`config.mk`:
```
export PLATFORM = asap7
export DESIGN_NAME = ifte_demux
export DESIGN_NICKNAME = d
export VERILOG_FILES = /design/src/rtl/ifte_demux.sv
export SDC_FILE = /design/constraint.sdc
export NUM_CORES = 1
export LEC_CHECK = 0
export ABC_CLOCK_PERIOD_IN_PS = 240
export BUFFER_PORTS_ARGS = -buffer_cell BUFx2_ASAP7_75t_R
export CAP_MARGIN = 15
export CORE_UTILIZATION = 55
export CORNER = BC
export DETAILED_ROUTE_END_ITERATION = 10
export MAX_ROUTING_LAYER = M5
export PLACE_DENSITY_LB_ADDON = 0.3
export SLEW_MARGIN = 20
export SYNTH_ARGS = -nofsm -noshare
export SYNTH_HDL_FRONTEND = slang
export SYNTH_SLANG_ARGS = --single-unit
```
`constraint.sdc`:
```
# times in ps, capacitances in fF
create_clock -name clk -period 240 [get_ports clk]
set_input_delay 24 -clock clk [delete_from_list [all_inputs] [get_ports clk]]
set_output_delay 24 -clock clk [all_outputs]
set_load 2 [all_outputs]
```
`src/rtl/ifte_demux.sv`:
```
// Two-way stream demultiplexer: each accepted word is queued on the "then" (t)
// or "else" (e) branch FIFO, chosen by its select bit.
module ifte_demux #(
  parameter int WIDTH = 8,
  parameter int DEPTH = 2
) (
  input  logic             clk,
  input  logic             rst_n,
  input  logic             i,
  input  logic [WIDTH-1:0] in_data,
  input  logic             in_valid,
  output logic             in_ready,
  output logic [WIDTH-1:0] t_data,
  output logic             t_valid,
  input  logic             t_ready,
  output logic [WIDTH-1:0] e_data,
  output logic             e_valid,
  input  logic             e_ready
);

  localparam int AW    = (DEPTH > 1) ? $clog2(DEPTH) : 1;
  localparam int CW    = $clog2(DEPTH) + 1;
  localparam int SLOTS = 1 << AW;

  // Branch index 1 is the t FIFO, index 0 is the e FIFO.
  logic [1:0]       push;
  logic [1:0]       pop;
  logic [1:0]       full;
  logic [1:0]       valid;
  logic [1:0]       out_ready;
  logic [WIDTH-1:0] head [2];
  logic             accept;

  function automatic logic [AW-1:0] bump(input logic [AW-1:0] p);
    return (p == AW'(DEPTH - 1)) ? '0 : p + 1'b1;
  endfunction

  // Ready depends only on the select bit and registered fullness, never on a consumer ready.
  assign in_ready  = i ? !full[1] : !full[0];
  assign accept    = in_valid && in_ready;
  assign out_ready = {t_ready, e_ready};

  for (genvar b = 0; b < 2; b++) begin : g_fifo
    logic [WIDTH-1:0] mem [SLOTS];
    logic [AW-1:0]    rd_ptr;
    logic [AW-1:0]    wr_ptr;
    logic [CW-1:0]    count;

    assign push[b]  = accept && ((b == 1) ? i : !i);
    assign pop[b]   = valid[b] && out_ready[b];
    assign full[b]  = (count == CW'(DEPTH));
    assign valid[b] = (count != '0);
    assign head[b]  = mem[rd_ptr];

    always_ff @(posedge clk or negedge rst_n) begin
      if (!rst_n) begin
        rd_ptr <= '0;
        wr_ptr <= '0;
        count  <= '0;
      end else begin
        if (push[b]) wr_ptr <= bump(wr_ptr);
        if (pop[b])  rd_ptr <= bump(rd_ptr);
        if (push[b] && !pop[b])      count <= count + 1'b1;
        else if (pop[b] && !push[b]) count <= count - 1'b1;
      end
    end

    // Storage needs no reset: a slot is only read after it has been written.
    always_ff @(posedge clk) begin
      if (push[b]) mem[wr_ptr] <= in_data;
    end
  end

  assign t_data  = head[1];
  assign t_valid = valid[1];
  assign e_data  = head[0];
  assign e_valid = valid[0];

endmodule

```
==> results.yml, run 1 <==
status:
  status: "completed"
timing:
  hold_viol: 0
  period_share_pct: 88.8
  fin_ws_ps: 26.9
  fin_skew_ps: 3.68
  relSlewSlack_pct: 65.1
  setup_violations: 0
  rsz0062_at_grt: "no"
  min_period_ps: 213
  tightestPinTransition_ps: 112
  drv_slew: 0
  fmax_mhz: 4690
  finalSetupTns_ps: 0
floorplan:
  die_y_um: 9.12
  core_um2: 49.7
  start_util_pct: 56.1
  pin_count: 33
  die_x_um: 9.12
  die-area_um2: 83.1
  rows: 26
drt:
  m2_length_um: 180
  ant_nets: 0
  drt_drc_violations_left: 0
  vias: 1791
  m4_length_um: 33
  drt-total-wl_um: 422
  drt_pass1_iterations: 3
  wl_m3_um: 190
  drtIter0Drc: 34
  routed.top_layer: "M5"
  viasPerCell: 5.83
  wl_per_cell_um: 1.37
pwr:
  p_per_area_nw_per_um2: 40400
  peakVddDrop_mv: 6.68
  p_leak_nw: 17.8
clock_tree:
  ctsResizeCount: 0
  cts_tree: "built"
  clockRootBuffer: "BUFx2"
  cts_sinks: 40
  postCtsSetupBuffers: 0
  clock_latency_ps: 38
  h-tree-depth: 2
  clockBufferDepth: 2
  clkTransAtPathRegs_ps: 28
  cts-buffers-inserted: 5
worst_setup_path:
  criticalPathCategory: "reg -> out"
  path_max_fanout: 17
  cp-startpoint: "g_fifo[0].rd_ptr"
  reg2reg_slack_ps: 67
  r2r_end: "g_fifo[0].mem[0][4]"
  crit_buf_inv: 1
  startpoint_type: "flip-flop"
  cp-end-kind: "primary output"
  critPathRequiredTime_ps: 216
  reg2reg_depth: 4
  crit_arrival_ps: 189
  cp_slowest_cell: "DFFASRHQNx1"
  max_stage_delay_ps: 90
  worstPathCellList: "NAND2x1, OA21x2, BUFx2"
  critPathTopFamily: "flip-flops"
  regToRegStartpoint: "g_fifo[0].count[0]"
synthesis:
  seq_area_frac_synth_pct: 44.4
  synth_top_area_share_pct: 33.5
  yosysWarnings: 1
  synth_seq_cells: 40
  syn-cell-area_um2: 27.8
  syn_area_per_cell_um2: 0.131
  synth_top_cell_by_area: "DFFHQNx1"
  synth.distinct_cells: 23
  synthCells: 213
  synth.area.top_cells: "DFFHQNx1 34%, OA21x2 15%, NAND2x1 12%"
global_routing:
  grt_max_degree: 18
  first_global_vias: 1612
  overflow: 0
  grt_pass1_wl_um: 686
  grt_use_total_pct: 8.60
placed_design:
  place_ws_ps: 67.8
  place_hpwl_um: 303
  gp_congestion: 0.530
  port_buffers: 32
flow_run:
  cap_violations: 0
layout:
  finalNetCount: 268
  num_antenna_cells: 0
  area_growth_pct: 15.2
  drive_gt1_share_pct: 40.8
min_path:
  hold_path_class: "in -> async"
-- cell families after synthesis --
logic type	count (synthesis)	share of synthesized area (%)
flops	40	44.4
compound gates	60	23.0
simple gates	63	20.1
buf+inv	43	8.85
other cells	1	0.157
xor+xnor	6	3.46
-- flip-flops by register name (all words and copies together) (netlist names) --
signal,cells
g_fifo.count,4
g_fifo.mem,32
g_fifo.rd_ptr,2
g_fifo.wr_ptr,2
-- area by class of cell --
class	instances	area [µm²]
tap	52	1.52
clock buffer	7	0.598
tie	8	0.350
clock inverter	1	0.0729
inverter	33	1.49
sequential	40	12.4
timing repair buffer	37	2.71
multi-input combinational	129	13.0
fill	302	17.6
-- where the power goes --
part | internal [mW] | total [mW] | leakage (nW) | switching [mW]
Sequential | 0.463 | 0.595 | 5.63 | 0.133
Combinational | 0.339 | 0.566 | 11.7 | 0.227
Clock | 0.0505 | 0.133 | 0.440 | 0.0827
-- worst reg2reg max path, delay by kind of cell, from the launching register on --
kind,cells,stage delay (ps)
and+or+nand+nor,1,34
buffers and inverters,1,13
DFF,1,60
AOI/OAI and AO/OA,2,58
-- per-stage QoR --
step | area, µm² | hold slack (ps) | power [mW] | instances | util, %
after global routing | 32.1 | 0.225 | 1.34 | 307 | 64.6
after floorplan | 28.2 | 7.10 | 1.06 | 220 | -
after CTS | 31.9 | 0.781 | 1.30 | 305 | 64.3
after detailed placement | 31.1 | 28.8 | 1.17 | 295 | 62.7
after global placement | 31.1 | 28.9 | 1.17 | 295 | 62.7
final | 32.1 | 1.37 | 1.29 | 307 | 64.6
-- layer usage --
layer	vias to the layer above	global-route usage [%]
M1	757	-
M2	934	15.9
M3	79	12.0
M4	21	2.00
M5	0	2.52
M6	0	-
M7	-	-
-- cell usage in the layout, fill, tap and decap left out --
| cell | netlist | routed |
|---|---|---|
| NOR2x1 | 1 | 1 |
| OR3x1 | 10 | 10 |
| DFFASRHQNx1 | 8 | 8 |
| OA211x2 | 1 | 1 |
| NAND2x2 | 1 | 1 |
| OAI21x1 | 1 | 1 |
| OA21x2 | 42 | 42 |
| BUFx3 | 2 | 1 |
| INVx3 | 0 | 1 |
| BUFx4f | 0 | 2 |
| OR4x1 | 2 | 2 |
| TIEHIx1 | 1 | 8 |
| INVx1 | 30 | 30 |
| XNOR2x2 | 6 | 6 |
| DFFHQNx1 | 32 | 32 |
| NAND2x1 | 37 | 37 |
| AO211x2 | 3 | 3 |
| AO32x1 | 1 | 1 |
| AO21x1 | 11 | 11 |
| AND2x2 | 3 | 3 |
| INVx2 | 3 | 3 |
| AOI21x1 | 1 | 1 |
| BUFx2 | 5 | 41 |
| AND3x1 | 9 | 9 |
-- synth_stat cells (all sizes together) --
master / count
AO32: 1
OA211: 1
AND2: 3
AO21: 11
NOR2: 1
AO211: 3
BUF: 10
INV: 33
DFFHQN: 32
OR4: 2
AOI21: 1
TIEHI: 1
NAND2: 38
DFFASRHQN: 8
AND3: 9
OA21: 42
XNOR2: 6
OAI21: 1
OR3: 10
-- how the worst max path moves through the flow --
stage | endpoint | depth (start not counted)
2_1_floorplan | g_fifo[1].mem[0][0] | 4
3_3_place_gp | g_fifo[0].mem[0][0] | 4
3_5_place_dp | g_fifo[0].mem[0][0] | 4
4_1_cts | e_data[4] | 3
5_1_grt | t_data[2] | 3
6_report | e_data[5] | 3
-- what timing repair did --
item	CTS	global route
hold buffers	2	2
endpoints found under the setup margin	0	0
hold endpoints to repair	8	2
Note: power is estimated with default switching activity, not from simulation.
==> run 2: changes to the inputs <==
==> constraint.sdc (replaced) <==
# times in ps, capacitances in fF
create_clock -name clk -period 240 [get_ports clk]
set_input_delay 24 -clock clk [delete_from_list [all_inputs] [get_ports clk]]
set_output_delay 24 -clock clk [all_outputs]
set_load 1 [all_outputs]
==> results.yml, run 2 (synthesis gave the netlist of run 1 again) <==
min_path:
  holdCritStartpoint: "e_ready"
  whs_path_depth: 3
  hold_path_class: "in -> reg"
  min_to: "g_fifo[0].count[1]"
global_routing:
  first_global_vias: 1637
  overflow: 0
  grt_max_degree: 18
  grt_pass1_wl_um: 693
  grt_use_total_pct: 8.91
worst_setup_path:
  worstPathCellList: "NAND2x1, OA21x2, BUFx2"
  reg2reg_slack_ps: 70
  crit_arrival_ps: 187
  cp-end-kind: "primary output"
  critPathRequiredTime_ps: 216
  max_stage_delay_ps: 89
  regToRegStartpoint: "g_fifo[0].count[0]"
  r2r_end: "g_fifo[0].mem[0][5]"
  path_max_fanout: 17
  criticalPathCategory: "reg -> out"
  startpoint_type: "flip-flop"
  cp_slowest_cell: "DFFASRHQNx1"
  reg2reg_depth: 4
layout:
  num_antenna_cells: 0
  fin_area_um2: 32.9
  final_cell_mix: "48 x BUFx2, 42 x OA21x2, 37 x NAND2x1"
  area_growth_pct: 18.0
  top_register: "g_fifo.mem"
  final_common_cell: "BUFx2"
  largestRegisters: "g_fifo.mem: 32 flops, g_fifo.count: 4 flops"
  final_util_pct: 66.2
  drive_gt1_share_pct: 42.4
  finalNetCount: 275
  largest_reg_flops: 32
clock_tree:
  h-tree-depth: 2
  cts_sinks: 40
  clockRootBuffer: "BUFx2"
  cts-buffers-inserted: 5
  clockBufferDepth: 2
  clock_latency_ps: 39
  clkTransAtPathRegs_ps: 27
  postCtsSetupBuffers: 0
  cts_tree: "built"
drt:
  viasPerCell: 5.85
  drt_drc_violations_left: 0
  drtIter0Drc: 55
  drt-total-wl_um: 431
  ant_nets: 0
  wl_per_cell_um: 1.37
  drt_pass1_iterations: 4
  vias: 1836
pwr:
  p_leak_nw: 18.4
  peakVddDrop_mv: 7.26
  p_per_area_nw_per_um2: 39900
placed_design:
  place_ws_ps: 69.4
  place_area_um2: 31.1
  place_hpwl_um: 308
  gp_congestion: 0.540
  port_buffers: 32
timing:
  relSlewSlack_pct: 65.2
  fin_skew_ps: 2.55
  rsz0062_at_grt: "no"
  period_share_pct: 87.9
  tightestPinTransition_ps: 111
  finalSetupTns_ps: 0
  fin_ws_ps: 29.0
  drv_slew: 0
  fmax_mhz: 4740
  hold_viol: 0
  min_period_ps: 211
  setup_violations: 0
floorplan:
  start_util_pct: 56.1
  die-area_um2: 83.1
  rows: 26
  core_um2: 49.7
  pin_count: 33
  die_x_um: 9.12
  die_y_um: 9.12
status:
  status: "completed"
flow_run:
  cap_violations: 0
[run 2: changes by cell type in the layout (fill, tap and decap cells not counted)]
cell    delta
BUFx2      +7
BUFx12     +2
BUFx4f     -1
INVx3      -1
[run 2: worst max path at each step]
stage	start	end	slack, ps
after global placement	g_fifo[0].count[0]	g_fifo[0].mem[0][3]	72
after global routing	g_fifo[1].rd_ptr	t_data[0]	22
after CTS	g_fifo[1].rd_ptr	t_data[1]	30
after floorplan	g_fifo[1].count[1]	g_fifo[1].mem[0][0]	83
final	g_fifo[0].rd_ptr	e_data[4]	29
after detailed placement	g_fifo[0].count[0]	g_fifo[0].mem[0][5]	69
[run 2: per-stage QoR]
step / cells / power (mW) / hold slack [ps]
after detailed placement: 295 / 1.14 / 28.9
after global placement: 295 / 1.14 / 28.9
after floorplan: 220 / 1.03 / 7.10
after global routing: 314 / 1.36 / 0.457
final: 314 / 1.31 / 2.38
after CTS: 305 / 1.31 / 0.211
[run 2: area by class of cell]
cell class / count / area [µm²]
Clock buffer: 8 / 0.948
Fill cell: 280 / 16.8
Inverter: 33 / 1.49
Multi-Input combinational cell: 129 / 13.0
Sequential cell: 40 / 12.4
Tap cell: 52 / 1.52
Tie cell: 8 / 0.350
Timing Repair Buffer: 44 / 3.22
[run 2: per-layer routing]
layer	wire [µm]	share of wire, %	GRT usage [%]
M7	0	0	-
M2	172	40	15.3
M4	39	9.0	3.08
M6	0	0	-
M3	205	48	12.7
M5	14	3.2	2.58
[run 2: what timing repair did]
item,4_1_cts,5_1_grt
gates resized for setup,0,0
hold buffers,2,9
endpoints found under the hold margin,8,15
[run 2: power by group]
group	leakage [nW]	switching (mW)	total, mW	internal (mW)
Clock	0.761	0.0830	0.177	0.0944
Sequential	5.63	0.129	0.592	0.463
Combinational	12.0	0.202	0.541	0.339
Total	18.4	0.414	1.31	0.896
[run 2: critical path, delay by kind of cell (launching register included)]
family / cells / cell delay [ps]
AOI/OAI and AO/OA: 1 / 18
buffers and inverters: 1 / 13
DFF: 1 / 89
and+or+nand+nor: 1 / 24
==> run 3: changes to the inputs <==
--- a/config.mk
+++ b/config.mk
@@ -5,10 +5,11 @@
 export SDC_FILE = /design/constraint.sdc
 export NUM_CORES = 1
 export LEC_CHECK = 0
-export ABC_CLOCK_PERIOD_IN_PS = 240
+export ABC_CLOCK_PERIOD_IN_PS = 190
 export BUFFER_PORTS_ARGS = -buffer_cell BUFx2_ASAP7_75t_R
 export CAP_MARGIN = 15
-export CORE_UTILIZATION = 55
+export CORE_MARGIN = 0.75
+export CORE_UTILIZATION = 51
 export CORNER = BC
 export DETAILED_ROUTE_END_ITERATION = 10
 export MAX_ROUTING_LAYER = M5
==> constraint.sdc (replaced) <==
# times in ps, capacitances in fF
create_clock -name clk -period 190 [get_ports clk]
set_input_delay 19 -clock clk [delete_from_list [all_inputs] [get_ports clk]]
set_output_delay 19 -clock clk [all_outputs]
set_load 1 [all_outputs]
==> results.yml, run 3 (synthesis gave the netlist of run 1 again) <==
layout:
  final_common_cell: "BUFx2"
  num_antenna_cells: 0
  final_cells: 326
  largest_reg_flops: 32
  drive_gt1_share_pct: 44.5
  top_register: "g_fifo.mem"
  final_cell_mix: "50 x BUFx2, 42 x OA21x2, 37 x NAND2x1"
  area_growth_pct: 21.3
  finalNetCount: 285
  final_util_pct: 63.1
  largestRegisters: "g_fifo.mem: 32 flops, g_fifo.count: 4 flops"
worst_setup_path:
  reg2reg_slack_ps: 35
  r2r_end: "g_fifo[0].mem[1][5]"
  critPathTopFamily: "flip-flops"
  critPathRequiredTime_ps: 171
  criticalPathCategory: "reg -> out"
  regToRegStartpoint: "g_fifo[0].count[1]"
  crit_arrival_ps: 164
  cp_slowest_cell: "DFFASRHQNx1"
  max_stage_delay_ps: 49
  worstPathCellList: "BUFx3, NAND2x1, OA21x2, BUFx2"
  cp-end-kind: "primary output"
  path_max_fanout: 16
  crit_buf_inv: 2
  path_depth: 4
  reg2reg_depth: 4
  startpoint_type: "flip-flop"
global_routing:
  grt_use_total_pct: 9.45
  m4_usage_pct: 2.54
  first_global_vias: 1699
  grt_use_m3_pct: 14.3
  busiest_layer: "M2"
  overflow: 0
  grt_pass1_wl_um: 715
  m2_usage_pct: 15.8
  grt_max_degree: 17
clock_tree:
  clock_latency_ps: 39
  cts-buffers-inserted: 5
  h-tree-depth: 2
  clockBufferDepth: 2
  cts_tree: "built"
  clkTransAtPathRegs_ps: 28
  ctsResizeCount: 0
  clockRootBuffer: "BUFx2"
  cts_sinks: 40
floorplan:
  die_x_um: 8.89
  start_util_pct: 52.0
  pin_count: 33
  core_um2: 53.5
  die_y_um: 8.89
  die-area_um2: 79.0
  rows: 27
drt:
  vias: 1848
  wl_m3_um: 207
  drt_drc_violations_left: 0
  wl_per_cell_um: 1.32
  drt-total-wl_um: 430
  viasPerCell: 5.67
  drtIter0Drc: 20
  m2_length_um: 182
  ant_nets: 0
  m4_length_um: 23
  drt_pass1_iterations: 2
min_path:
  hold_path_class: "in -> reg"
  min_to: "g_fifo[1].mem[0][5]"
  whs_path_depth: 3
  holdCritStartpoint: "in_data[5]"
timing:
  setup_violations: 0
  drv_slew: 0
  fmax_mhz: 5460
  relSlewSlack_pct: 82.5
  tightestPinTransition_ps: 55.9
  finalSetupTns_ps: 0
  period_share_pct: 96.5
  rsz0062_at_grt: "no"
  fin_ws_ps: 6.69
  min_period_ps: 183
  hold_viol: 0
  fin_skew_ps: 2.70
pwr:
  p_leak_nw: 19.1
  peakVddDrop_mv: 7.95
  p_per_area_nw_per_um2: 49900
placed_design:
  port_buffers: 32
  gp_congestion: 0.563
  dp.cells: 302
  place_ws_ps: 33.7
  place_hpwl_um: 318
status:
  status: "completed"
flow_run:
  cap_violations: 0
## run 3: changes by cell type in the layout (fill, tap and decap cells not counted)
cell and change:
BUFx3 +8, BUFx2 +2
## run 3: layout make-up
class,count,area (µm²)
fillers,293,19.8
repair buffers,54,4.07
clock buffers,8,0.948
multi-input cells,129,13.0
tie cells,8,0.350
well taps,54,1.57
inverters,33,1.49
flip-flops and latches,40,12.4
## run 3: metal layers
layer | vias to the layer above | part of all wire [%]
M3 | 53 | 48
M4 | 19 | 5.3
M2 | 985 | 42
M6 | 0 | 0
M1 | 791 | -
M5 | 0 | 3.7
M7 | - | 0
## run 3: what timing repair did
action	CTS	global route
setup buffers	1	2
hold buffers	13	0
endpoints found under the setup margin	6	1
hold endpoints to repair	26	0
pin swaps	0	0
## run 3: report_power, final
group          internal [mW]  switching [mW]  total (mW)
Combinational          0.453           0.313       0.766
Clock                  0.119           0.107       0.226
Sequential             0.584           0.108       0.692
## run 3: worst max path at each step
stage,to,slack [ps],startpoint
final,e_data[5],7,g_fifo[0].rd_ptr
after global routing,e_data[6],0.9,g_fifo[0].rd_ptr
after CTS,in_ready,0.9,g_fifo[1].count[0]
after detailed placement,g_fifo[0].mem[1][1],34,g_fifo[0].count[1]
after global placement,g_fifo[0].mem[1][1],34,g_fifo[0].count[1]
after floorplan,g_fifo[1].mem[0][0],33,g_fifo[1].count[1]
## run 3: worst reg2reg max path: stages, from the launching register on
cell	delay (ps)
DFFASRHQNx1	53
INVx2	14
AO211x2	34
NOR2x1	28
OA21x2	27
## run 3: stage by stage
step / area, µm² / power (mW) / hold slack (ps)
final: 33.8 / 1.68 / 6.82
after global placement: 31.6 / 1.45 / 23.9
after global routing: 33.8 / 1.75 / 5.18
after floorplan: 28.2 / 1.30 / 2.10
after CTS: 33.6 / 1.69 / 6.91
after detailed placement: 31.6 / 1.46 / 23.9
